==> config.mk <==
export PLATFORM = ihp-sg13g2
export DESIGN_NAME = pe_input_reorder
export DESIGN_NICKNAME = d
export VERILOG_FILES = /design/src/rtl/rfft_pkg.sv /design/src/rtl/pe_sample_buf.sv /design/src/rtl/pe_input_reorder.sv
export SDC_FILE = /design/constraint.sdc
export NUM_CORES = 1
export LEC_CHECK = 0
export ABC_AREA = 1
export BUFFER_PORTS_ARGS = -buffer_cell sg13g2_buf_2
export CAP_MARGIN = 20
export CORE_MARGIN = 20
export CORE_UTILIZATION = 25
export CTS_BUF_LIST = sg13g2_buf_8
export CTS_CLUSTER_DIAMETER = 100
export DETAILED_ROUTE_END_ITERATION = 10
export PLACE_DENSITY = 0.5
export SYNTH_ARGS = -nofsm -noshare
export SYNTH_HDL_FRONTEND = slang
export SYNTH_SLANG_ARGS = --single-unit
==> constraint.sdc <==
create_clock -name Clk -period 3.1 [get_ports Clk]
set_clock_uncertainty 0.2 [all_clocks]
set_input_delay 0.62 -clock Clk [delete_from_list [all_inputs] [get_ports Clk]]
set_output_delay 0.62 -clock Clk [all_outputs]
set_load 0.02 [all_outputs]
==> src/rtl/rfft_pkg.sv <==
`default_nettype none
// ============================================================================
//  Module      : rfft_pkg
//  Description : Shared FSM encoding and frame-size helpers for the FFT
//                stage feeders and controllers.
//  Revision    : 1.0  initial release
// ============================================================================
package rfft_pkg;

    typedef enum logic [0:0] {
        FILL  = 1'b0,
        DRAIN = 1'b1
    } stage_state_e;

    function automatic int frame_len(input int log2n);
        return 1 << log2n;
    endfunction

    function automatic int half_len(input int log2n);
        return (1 << log2n) >> 1;
    endfunction

endpackage
`default_nettype wire

==> src/rtl/pe_sample_buf.sv <==
`default_nettype none
// ============================================================================
//  Module      : pe_sample_buf
//  Description : 2N x WIDTH register buffer, one write port and four
//                combinational taps at k, k+N/2, N+k and N+k+N/2.
//  Revision    : 1.0  initial release
// ============================================================================
module pe_sample_buf
    import rfft_pkg::*;
#(
    parameter int WIDTH = 32,
    parameter int LOG2N = 4
) (
    input  logic             Clk,
    input  logic             we,
    input  logic [LOG2N:0]   wr_addr,
    input  logic [WIDTH-1:0] wr_data,
    input  logic [LOG2N-2:0] rd_idx,
    output logic [WIDTH-1:0] tap0,
    output logic [WIDTH-1:0] tap1,
    output logic [WIDTH-1:0] tap2,
    output logic [WIDTH-1:0] tap3
);

    localparam int c_DEPTH = 2 * frame_len(LOG2N);

    logic [WIDTH-1:0] r_mem [0:c_DEPTH-1];

    always_ff @(posedge Clk) begin
        if (we) begin
            r_mem[wr_addr] <= wr_data;
        end
    end

    // Top two address bits select frame (A/B) and half; the rest is k.
    assign tap0 = r_mem[{2'b00, rd_idx}];
    assign tap1 = r_mem[{2'b01, rd_idx}];
    assign tap2 = r_mem[{2'b10, rd_idx}];
    assign tap3 = r_mem[{2'b11, rd_idx}];

endmodule
`default_nettype wire

==> src/rtl/pe_input_reorder.sv <==
`default_nettype none
// ============================================================================
//  Module      : pe_input_reorder
//  Description : Buffers a frame pair from a serial stream and drains it as
//                N/2 four-sample beats in first-stage DIF butterfly order.
//  Revision    : 1.0  initial release
// ============================================================================
module pe_input_reorder
    import rfft_pkg::*;
#(
    parameter int WIDTH = 32,
    parameter int LOG2N = 4
) (
    input  logic             Clk,
    input  logic             Reset_n,
    input  logic [WIDTH-1:0] in_data,
    input  logic             in_valid,
    output logic             in_ready,
    input  logic             cfg_bypass_n,
    output logic [WIDTH-1:0] out0,
    output logic [WIDTH-1:0] out1,
    output logic [WIDTH-1:0] out2,
    output logic [WIDTH-1:0] out3,
    output logic [LOG2N-2:0] tf_idx,
    output logic             bypass_n_out,
    output logic             out_valid,
    output logic             out_first
);

    localparam int               c_N       = frame_len(LOG2N);
    localparam int               c_HALF    = half_len(LOG2N);
    localparam logic [LOG2N:0]   c_WR_LAST = LOG2N'(0) | (LOG2N+1)'(2 * c_N - 1);
    localparam logic [LOG2N-2:0] c_RD_LAST = (LOG2N-1)'(c_HALF - 1);

    stage_state_e     r_state;
    logic [LOG2N:0]   r_wr_cnt;
    logic [LOG2N-2:0] r_rd_cnt;

    logic             w_accept;
    logic [WIDTH-1:0] w_tap0;
    logic [WIDTH-1:0] w_tap1;
    logic [WIDTH-1:0] w_tap2;
    logic [WIDTH-1:0] w_tap3;

    assign in_ready = (r_state == FILL);
    assign w_accept = in_valid && in_ready;

    pe_sample_buf #(
        .WIDTH (WIDTH),
        .LOG2N (LOG2N)
    ) u_buf (
        .Clk     (Clk),
        .we      (w_accept),
        .wr_addr (r_wr_cnt),
        .wr_data (in_data),
        .rd_idx  (r_rd_cnt),
        .tap0    (w_tap0),
        .tap1    (w_tap1),
        .tap2    (w_tap2),
        .tap3    (w_tap3)
    );

    always_ff @(posedge Clk or negedge Reset_n) begin
        if (!Reset_n) begin
            r_state      <= FILL;
            r_wr_cnt     <= '0;
            r_rd_cnt     <= '0;
            out0         <= '0;
            out1         <= '0;
            out2         <= '0;
            out3         <= '0;
            tf_idx       <= '0;
            bypass_n_out <= 1'b1;
            out_valid    <= 1'b0;
            out_first    <= 1'b0;
        end else begin
            case (r_state)
                FILL: begin
                    out_valid <= 1'b0;
                    out_first <= 1'b0;
                    if (w_accept) begin
                        // Bypass is latched once per pair, on sample A x[0].
                        if (r_wr_cnt == '0) begin
                            bypass_n_out <= cfg_bypass_n;
                        end
                        if (r_wr_cnt == c_WR_LAST) begin
                            r_wr_cnt <= '0;
                            r_state  <= DRAIN;
                        end else begin
                            r_wr_cnt <= r_wr_cnt + 1'b1;
                        end
                    end
                end
                DRAIN: begin
                    out0      <= w_tap0;
                    out1      <= w_tap1;
                    out2      <= w_tap2;
                    out3      <= w_tap3;
                    tf_idx    <= r_rd_cnt;
                    out_valid <= 1'b1;
                    out_first <= (r_rd_cnt == '0);
                    if (r_rd_cnt == c_RD_LAST) begin
                        r_rd_cnt <= '0;
                        r_state  <= FILL;
                    end else begin
                        r_rd_cnt <= r_rd_cnt + 1'b1;
                    end
                end
                default: begin
                    r_state <= FILL;
                end
            endcase
        end
    end

endmodule
`default_nettype wire
==> results.py, run 1 <==
metrics = {
    "clock_network": {
        "clk_latency_ns": 0.49,
        "root_buffer": "buf_8",
        "numCtsBuffers": 197,
        "clkTransAtPathRegs_ns": 0.03,
        "cts_resized": 0,
        "h-tree-depth": 5,
        "clk_path_buf_depth": 4,
        "cts_tree": "built",
        "cts_num_sinks": 1167,
    },
    "power_and_ir_drop": {
        "p_seq_share_pct": 57.9,
        "p_comb_share_pct": 23.6,
        "swShare_pct": 27.6,
        "cellPowerDensity_nw_per_um2": 442,
        "clkPwrFrac_pct": 18.5,
        "p_sw_uw": 13700,
        "ir_drop_v": 0.0224,
        "power.leakage_uw": 17.6,
        "p_int_uw": 35900,
    },
    "drt": {
        "wl_per_cell_um": 32.0,
        "drcViolationCount": 0,
        "totalWireLength_mm": 244,
        "vias": 43400,
        "first_iter_violations": 1889,
        "dr.pass1.iters": 5,
        "avgViaCountPerCell": 5.68,
        "ant_nets": 0,
    },
    "floorplan": {
        "boundaryPins": 171,
        "die_area_um2": 443000,
        "start_util_pct": 25.3,
        "fp.dieW_um": 666,
        "die_h_um": 666,
        "core_area_um2": 388000,
        "n_tap_cell": 0,
        "rows": 164,
    },
    "setup_path": {
        "cp.arrival_ns": 2.69,
        "critPathTopFamily": "buffers and inverters",
        "cp.required_ns": 3.26,
        "crit_buf_inv": 5,
        "worstPathMaxFanout": 8,
        "slowest_stage": "buf_1",
        "endpoint_kind": "register",
        "rr_worst_depth": 11,
        "cp_common_cell": "buf_1",
        "worstPathCellList": "buf_1, nand2_1, buf_1, buf_1, buf_1, buf_1, nor2b_1, a21oi_1, nand2_1, nand3_1, nand2_1",
        "cp.depth": 11,
        "slowest_delay_ns": 0.30,
        "start_kind": "register",
        "path_class": "register to register",
    },
    "timing": {
        "setup_tns_ns": 0,
        "grt_setup_unrepaired": "false",
        "slew_headroom_pct": 65.3,
        "setup_viol": 0,
        "worst_slew_pin_slew_ns": 0.869,
        "finalMaxSlewViolations": 0,
        "hold_viol_final": 0,
        "max_freq_ghz": 0.396,
        "setup_ws_ns": 0.575,
        "drv_fanout": 1,
        "period_share_pct": 81.4,
        "fin_crit_ns": 2.52,
    },
    "global_route": {
        "globalRouteOverflowTotal": 0,
        "grtUsagemetal4_pct": 0.0166,
        "metal2_usage_pct": 15.3,
        "use_metal3_pct": 12.7,
        "antenna_found_initial": 1,
        "grt_pass1_wl_mm": 355,
        "grt_max_degree": 17,
        "grt_pass1_vias": 45300,
        "grtUsageTotal_pct": 6.94,
        "gr-max-usage-layer": "Metal2",
    },
    "logic_synthesis": {
        "synth_area_leaders": "dfrbpq_1 58%, nand2_1 14%, o21ai_1 10%",
        "syn_avg_cell_area_um2": 16.4,
        "yosys_warnings": 1,
        "ys.flop_type": "dfrbpq_1",
        "synth_seq_cells": 1167,
        "seq_area_frac_synth_pct": 58.4,
        "synth.largest_area_cell": "dfrbpq_1",
        "synth_top_area_share_pct": 58.4,
        "synth_cell_type_count": 24,
        "syn_area_um2": 97900,
        "yosysMostFrequentCell": "nand2_1",
        "synthCells": 5955,
        "synth_commonest_cells": "1941 x nand2_1, 1167 x dfrbpq_1, 1082 x o21ai_1",
    },
    "finish": {
        "antennaDiodeCount": 0,
        "drive_above_1_share_pct": 6.35,
        "final_cells": 7649,
        "fillers": 26200,
        "area_growth_pct": 14.5,
        "final_nets": 7670,
    },
    "placement": {
        "dp_slack_ns": 0.432,
        "dp.cells": 7434,
        "hpwl_mm": 187,
        "globalplace.congestion": 0.477,
        "portBuffers": 170,
    },
    "status": {
        "violations": "max-fanout violations",
        "outcome": "finished with violations",
    },
    "hold_path": {
        "min_path_type": "register to register",
        "min_path_cells": 2,
    },
    "job": {
        "drv_cap": 0,
    },
}
power groups by stage:
stage               registers (uW)  logic, uW  clock network (uW)
floorplan                    28700       7010                   0
global placement             28800      11800                   0
detailed placement           28900      11900                   0
CTS                          28700      12000                9250
global route                 29000      13400                9830
finish                       28700      11700                9160
cell families (layout without fill, tap and decap cells):
| group | Yosys count | in the layout | share of synthesized area (%) |
|---|---|---|---|
| XOR/XNOR | 5 | 5 | 0.0741 |
| flip-flops | 1167 | 1167 | 58.4 |
| AND/OR/NAND/NOR | 2806 | 2806 | 22.2 |
| buffers and inverters | 650 | 1321 | 6.98 |
| other | 1 | 1024 | 0.00741 |
| AO/OA/AOI/OAI | 1326 | 1326 | 12.4 |
cell usage in the layout, fill, tap and decap left out, types with 2 or more instances in the layout:
| master | count |
|---|---|
| a21oi_1 | 191 |
| a22oi_1 | 53 |
| buf_1 | 742 |
| buf_2 | 230 |
| buf_4 | 15 |
| buf_8 | 222 |
| dfrbpq_1 | 1167 |
| inv_1 | 101 |
| inv_2 | 8 |
| nand2_1 | 1941 |
| nand2_2 | 2 |
| nand3_1 | 454 |
| nand4_1 | 9 |
| nor2_1 | 143 |
| nor2b_1 | 237 |
| nor3_1 | 12 |
| nor3_2 | 6 |
| o21ai_1 | 1082 |
| tiehi | 1024 |
| xnor2_1 | 4 |
area by class of cell:
| class | instances | area (um2) | share of cell area [%] |
|---|---|---|---|
| tie cells | 1024 | 7430 | 6.63 |
| flip-flops and latches | 1167 | 57200 | 51.0 |
| clock inverters | 4 | 41.7 | 0.0372 |
| clock buffers | 210 | 4950 | 4.42 |
| inverters | 107 | 595 | 0.531 |
| repair buffers | 1000 | 7990 | 7.13 |
| multi-input cells | 4137 | 33900 | 30.3 |
routing by layer:
| layer | vias to the layer above | wire, um |
|---|---|---|
| Metal4 | 2 | 3260 |
| Metal1 | 22800 | - |
| Metal2 | 20100 | 121000 |
| Metal3 | 491 | 120000 |
| Metal5 | - | 2 |
final timing paths:
check	slack, ns	start	to
worst max-delay path	0.58	r_rd_cnt[0]$_DFFE_PN0P_	out1[17]$_DFFE_PN0P_
min in group asynchronous	0.35	Reset_n	out3[7]$_DFFE_PN0P_
worst max register to register	0.58	r_rd_cnt[0]$_DFFE_PN0P_	out1[17]$_DFFE_PN0P_
worst min register to register	0.08	u_buf.r_mem[15][11]$_DFFE_PP_	u_buf.r_mem[15][11]$_DFFE_PP_
max in group asynchronous	1.67	Reset_n	out2[30]$_DFFE_PN0P_
worst min-delay path	0.08	u_buf.r_mem[15][11]$_DFFE_PP_	u_buf.r_mem[15][11]$_DFFE_PP_
through the flow:
step           total power (uW)  hold WS (ns)  utilization (%)  instance area [um2]
6_report                  49500        0.0841             28.9               112000
5_1_grt                   52200        0.0967             28.9               112000
4_1_cts                   49900        0.0887             28.9               112000
3_5_place_dp              40800        0.0788             27.6               107000
3_3_place_gp              40600        0.0753             27.6               107000
2_1_floorplan             35700       0.00976                -               105000
timing repair:
item                      CTS  global route
setup buffers               0             0
hold buffers                1             0
hold endpoints to repair    1             0
worst min-delay path: stages, from the launching register on:
cell      delay, ns
dfrbpq_1       0.17
nand2_1        0.04
o21ai_1        0.04
state kept, by name, indices dropped and copies added, names as in the netlist:
name / cells
bypass_n_out: 1
out0: 32
out1: 32
out2: 32
out3: 32
out_first: 1
out_valid: 1
r_rd_cnt: 3
r_state: 1
r_wr_cnt: 5
tf_idx: 3
u_buf.r_mem: 1024
No activity file was read; power rests on OpenSTA's default activity.
==> inputs of run 2 (changes only) <==
PLACE_DENSITY = 0.51   (was 0.5)
clock period = 2.2 ns   (was 3.1 ns; I/O delays follow)
==> run 2 against run 1 <==
Net effect: the flow still finishes with violations (max-fanout violations); maximum frequency is 24% higher; non-clock buffer count up 100; largest power group unchanged; worst setup slack got worse by 0.42 ns; sequential share of layout area down 0.79 points; clock power is 41% higher; clock-buffer cell count is 1 higher; largest cell class unchanged; total power rose by 41%; global-route usage about the same; critical path depth is 4 lower.
==> results.py, run 2 (synthesis gave the netlist of run 1 again) <==
metrics = {
    "status": {
        "outcome": "finished with violations",
        "violations": "max-fanout violations",
    },
    "floorplan": {
        "boundaryPins": 171,
        "die_area_um2": 443000,
        "n_tap_cell": 0,
        "die_h_um": 666,
        "fp.dieW_um": 666,
        "core_area_um2": 388000,
        "start_util_pct": 25.3,
        "rows": 164,
    },
    "finish": {
        "area_growth_pct": 16.3,
        "final_nets": 7770,
        "drive_above_1_share_pct": 8.44,
        "largest_reg_flops": 1024,
        "antennaDiodeCount": 0,
        "layout_common_cells": "1938 x nand2_1, 1167 x dfrbpq_1, 1082 x o21ai_1",
        "utilization_pct": 29.4,
        "mostFrequentLayoutCell": "nand2_1",
        "regMostFlops": "u_buf.r_mem",
        "final_area_um2": 114000,
        "final_cells": 7749,
    },
    "setup_path": {
        "endpoint_kind": "register",
        "path_class": "register to register",
        "worstPathMaxFanout": 8,
        "regToRegEndpoint": "u_buf.r_mem[28][6]$_DFFE_PP_",
        "rr_startpoint": "r_state$_DFF_PN0_",
        "cp.arrival_ns": 2.19,
        "start_kind": "register",
        "rrSetupSlack_ns": 0.16,
        "rr_worst_depth": 7,
        "cp.required_ns": 2.35,
    },
    "hold_path": {
        "holdCritStartpoint": "u_buf.r_mem[31][22]$_DFFE_PP_",
        "min_path_cells": 2,
        "min_to": "u_buf.r_mem[31][22]$_DFFE_PP_",
        "min_path_type": "register to register",
    },
    "drt": {
        "dr.pass1.iters": 5,
        "ant_nets": 0,
        "vias": 43700,
        "totalWireLength_mm": 243,
        "avgViaCountPerCell": 5.64,
        "drcViolationCount": 0,
        "metal4_length_mm": 3.42,
        "first_iter_violations": 1936,
        "wl_metal2_mm": 121,
        "wl_per_cell_um": 31.4,
        "dr_wl_metal3_mm": 119,
    },
    "clock_network": {
        "clk_path_buf_depth": 4,
        "h-tree-depth": 5,
        "clk_latency_ns": 0.49,
        "root_buffer": "buf_8",
        "cts_num_sinks": 1167,
        "numCtsBuffers": 197,
        "postCtsSetupBuffers": 0,
        "cts_tree": "built",
        "clkTransAtPathRegs_ns": 0.04,
    },
    "timing": {
        "fin_crit_ns": 2.04,
        "period_share_pct": 92.8,
        "max_freq_ghz": 0.490,
        "grt_setup_unrepaired": "false",
        "hold_viol_final": 0,
        "finalMaxSlewViolations": 0,
        "setup_viol": 0,
        "worst_slew_pin_slew_ns": 0.552,
        "slew_headroom_pct": 78.0,
        "drv_fanout": 1,
        "setup_tns_ns": 0,
    },
    "global_route": {
        "grt_pass1_wl_mm": 354,
        "antenna_found_initial": 0,
        "grt_pass1_vias": 45400,
        "grtUsageTotal_pct": 6.92,
        "grt_max_degree": 17,
        "globalRouteOverflowTotal": 0,
    },
    "placement": {
        "globalplace.congestion": 0.477,
        "hpwl_mm": 186,
        "post_dp_cell_area_um2": 109000,
        "portBuffers": 170,
        "dp.cells": 7532,
    },
    "job": {
        "drv_cap": 0,
    },
    "power_and_ir_drop": {
        "power.leakage_uw": 17.5,
        "cellPowerDensity_nw_per_um2": 615,
        "ir_drop_v": 0.0220,
    },
}
[run 2: cell types whose count changed in the layout (fill, tap and decap cells not counted)]
cell / previous run / this run
nand2_2: 2 / 5
buf_16: 0 / 1
buf_4: 15 / 65
buf_1: 742 / 675
dlygate4sd3_1: 1 / 3
buf_8: 222 / 249
buf_2: 230 / 318
inv_2: 8 / 7
nand2_1: 1941 / 1938
[run 2: routing by layer]
metal	track usage, %	vias to the layer above	share of wire, %
Metal5	0	-	0.018
Metal4	0.0542	5	1.4
Metal3	12.6	508	49
Metal1	-	23000	-
Metal2	15.3	20200	50
[run 2: timing repair]
| action | 4_1_cts | 5_1_grt |
|---|---|---|
| gates resized for setup | 0 | 4 |
| endpoints found under the setup margin | 0 | 11 |
| hold buffers | 3 | 0 |
| hold endpoints to repair | 5 | 0 |
[run 2: layout make-up]
class	instances	area, um2
tie	1024	7430
fill	26100	274000
multi-input combinational	4137	33900
clock buffer	211	4980
clock inverter	3	34.5
inverter	107	595
timing repair buffer	1100	9720
sequential	1167	57200
[run 2: through the flow]
stage               hold WS (ns)  setup WS, ns  total power (uW)
floorplan                0.00976         0.701             50300
global placement          0.0739        0.0861             57400
detailed placement        0.0788        0.0397             57700
CTS                       0.0238         0.142             70600
global route              0.0167       0.00655             73800
finish                    0.0860         0.159             70000
[run 2: worst max path at each step]
stage                       startpoint                       endpoint  cells after the start
2_1_floorplan                 in_valid  u_buf.r_mem[15][10]$_DFFE_PP_                     11
3_3_place_gp                  in_valid  u_buf.r_mem[17][16]$_DFFE_PP_                      8
3_5_place_dp                  in_valid   u_buf.r_mem[17][4]$_DFFE_PP_                      8
4_1_cts        r_rd_cnt[0]$_DFFE_PN0P_            out0[5]$_DFFE_PN0P_                      9
5_1_grt        r_rd_cnt[1]$_DFFE_PN0P_           out3[10]$_DFFE_PN0P_                     12
6_report             r_state$_DFF_PN0_   u_buf.r_mem[28][6]$_DFFE_PP_                      7
[run 2: power by group]
| group | internal [uW] | switching, uW | total [uW] |
|---|---|---|---|
| clock | 7090 | 5820 | 12900 |
| combinational | 5620 | 11100 | 16800 |
| sequential | 38100 | 2270 | 40400 |
| total | 50800 | 19200 | 70000 |
[run 2: worst max-delay path, stage by stage, from the launching register on]
cell	delay, ns
dfrbpq_1	0.20
inv_2	0.19
nand2_2	0.18
nor3_2	0.34
nand2_1	0.27
buf_1	0.24
buf_2	0.18
o21ai_1	0.09
==> inputs of run 3 (changes only) <==
CORE_UTILIZATION = 50   (was 25)
PLACE_DENSITY = 0.82   (was 0.51)
==> run 3 against run 2 <==
Net effect: the flow still finishes with violations (max-fanout violations); sequential share of layout area grew 0.49 points; total power fell by 1.5%; final area down 0.97%; routed wire length fell by 13%; utilization increased by 29 points; largest cell class unchanged.
==> results.py, run 3 (synthesis gave the netlist of run 1 again) <==
metrics = {
    "finish": {
        "final_area_um2": 113000,
        "antennaDiodeCount": 0,
        "mostFrequentLayoutCell": "nand2_1",
        "final_nets": 7725,
        "fillers": 10200,
        "largest_reg_flops": 1024,
        "area_growth_pct": 15.1,
        "drive_above_1_share_pct": 7.33,
        "layout_common_cells": "1939 x nand2_1, 1166 x dfrbpq_1, 1082 x o21ai_1",
        "regMostFlops": "u_buf.r_mem",
        "utilization_pct": 58.2,
    },
    "drt": {
        "wl_per_cell_um": 27.4,
        "totalWireLength_mm": 211,
        "dr.pass1.iters": 5,
        "metal4_length_mm": 11.4,
        "first_iter_violations": 2818,
        "drcViolationCount": 0,
        "top_layer_used": "Metal5",
        "wl_metal2_mm": 107,
        "dr_wl_metal3_mm": 92.2,
        "ant_nets": 0,
        "vias": 45800,
        "avgViaCountPerCell": 5.94,
    },
    "timing": {
        "hold_viol_final": 0,
        "fin_crit_ns": 2.05,
        "drv_fanout": 1,
        "grt_setup_unrepaired": "false",
        "period_share_pct": 93.4,
        "finalMaxSlewViolations": 0,
        "max_freq_ghz": 0.487,
        "worst_slew_pin_slew_ns": 0.487,
        "slew_headroom_pct": 80.6,
        "setup_viol": 0,
    },
    "floorplan": {
        "start_util_pct": 50.5,
        "boundaryPins": 171,
        "rows": 116,
        "die_area_um2": 233000,
        "core_area_um2": 194000,
        "die_h_um": 483,
        "fp.dieW_um": 483,
        "n_tap_cell": 0,
    },
    "clock_network": {
        "h-tree-depth": 5,
        "cts_tree": "built",
        "clk_path_buf_depth": 4,
        "cts_num_sinks": 1167,
        "clk_latency_ns": 0.46,
        "clkTransAtPathRegs_ns": 0.03,
        "postCtsSetupBuffers": 0,
        "root_buffer": "buf_8",
        "numCtsBuffers": 197,
    },
    "placement": {
        "hpwl_mm": 159,
        "portBuffers": 170,
        "post_dp_cell_area_um2": 108000,
        "globalplace.congestion": 0.493,
    },
    "setup_path": {
        "cp.arrival_ns": 2.17,
        "worstPathMaxFanout": 8,
        "cp.required_ns": 2.32,
        "start_kind": "register",
        "endpoint_kind": "register",
        "path_class": "register to register",
    },
    "job": {
        "drv_cap": 0,
    },
    "hold_path": {
        "min_path_type": "register to register",
    },
    "status": {
        "violations": "max-fanout violations",
        "outcome": "finished with violations",
    },
    "global_route": {
        "grt_pass1_vias": 44500,
        "grtUsageTotal_pct": 11.4,
        "grt_pass1_wl_mm": 320,
        "globalRouteOverflowTotal": 0,
        "antenna_found_initial": 0,
        "grt_max_degree": 17,
    },
    "power_and_ir_drop": {
        "ir_drop_v": 0.0185,
        "cellPowerDensity_nw_per_um2": 612,
        "power.leakage_uw": 5.65,
    },
}
## run 3: worst paths after layout
kind	from	cells after the start	endpoint	slack, ns
max	r_state$_DFF_PN0_	7	u_buf.r_mem[8][15]$_DFFE_PP_	0.15
min	u_buf.r_mem[27][9]$_DFFE_PP_	2	u_buf.r_mem[27][9]$_DFFE_PP_	0.09
max reg2reg	r_state$_DFF_PN0_	7	u_buf.r_mem[8][15]$_DFFE_PP_	0.15
min reg2reg	u_buf.r_mem[27][9]$_DFFE_PP_	2	u_buf.r_mem[27][9]$_DFFE_PP_	0.09
max in group asynchronous	Reset_n	4	out2[26]$_DFFE_PN0P_	0.99
min in group asynchronous	Reset_n	2	out3[19]$_DFFE_PN0P_	0.36
## run 3: worst max-delay path: stages (launching register included)
cell and delay, ns:
dfrbpq_2 0.28, inv_4 0.09, nand2_2 0.13, nor3_2 0.37, nand2_1 0.41, buf_4 0.19
buf_2 0.13, o21ai_1 0.12
## run 3: stage by stage
stage / hold WS [ns] / setup WS [ns] / instances / TNS [ns] / total power (uW)
6_report: 0.0866 / 0.146 / 7703 / 0 / 69000
3_3_place_gp: 0.0749 / 0.0332 / 7487 / 0 / 55700
2_1_floorplan: 0.00976 / 0.701 / 6978 / 0 / 50300
5_1_grt: 0.00288 / 0.0155 / 7703 / 0 / 71900
3_5_place_dp: 0.0789 / -0.0323 / 7488 / -0.318 / 56400
4_1_cts: 0.00928 / 0.0361 / 7702 / 0 / 68800
## run 3: what timing repair did
item                       in CTS  in global routing
hold endpoints to repair        1                  1
resized for setup               2                  5
hold buffers                    1                  1
setup endpoints to repair      30                 47
## run 3: area by class of cell
type | count | area (um2) | share of cell area (%)
clock buffers | 209 | 4930 | 4.37
tie cells | 1024 | 7430 | 6.59
flip-flops and latches | 1167 | 57200 | 50.7
multi-input cells | 4137 | 33900 | 30.1
inverters | 107 | 599 | 0.531
clock inverters | 4 | 52.6 | 0.0467
repair buffers | 1055 | 8640 | 7.66
## run 3: layer usage
| layer | vias to the layer above | global-route usage (%) |
|---|---|---|
| Metal5 | - | 0.0144 |
| Metal4 | 25 | 0.437 |
| Metal3 | 1637 | 18.0 |
| Metal2 | 21200 | 28.0 |
| Metal1 | 22900 | - |
## run 3: power by group
| group | internal [uW] | switching, uW |
|---|---|---|
| Clock | 7020 | 5520 |
| Sequential | 38100 | 2360 |
| Combinational | 5330 | 10600 |
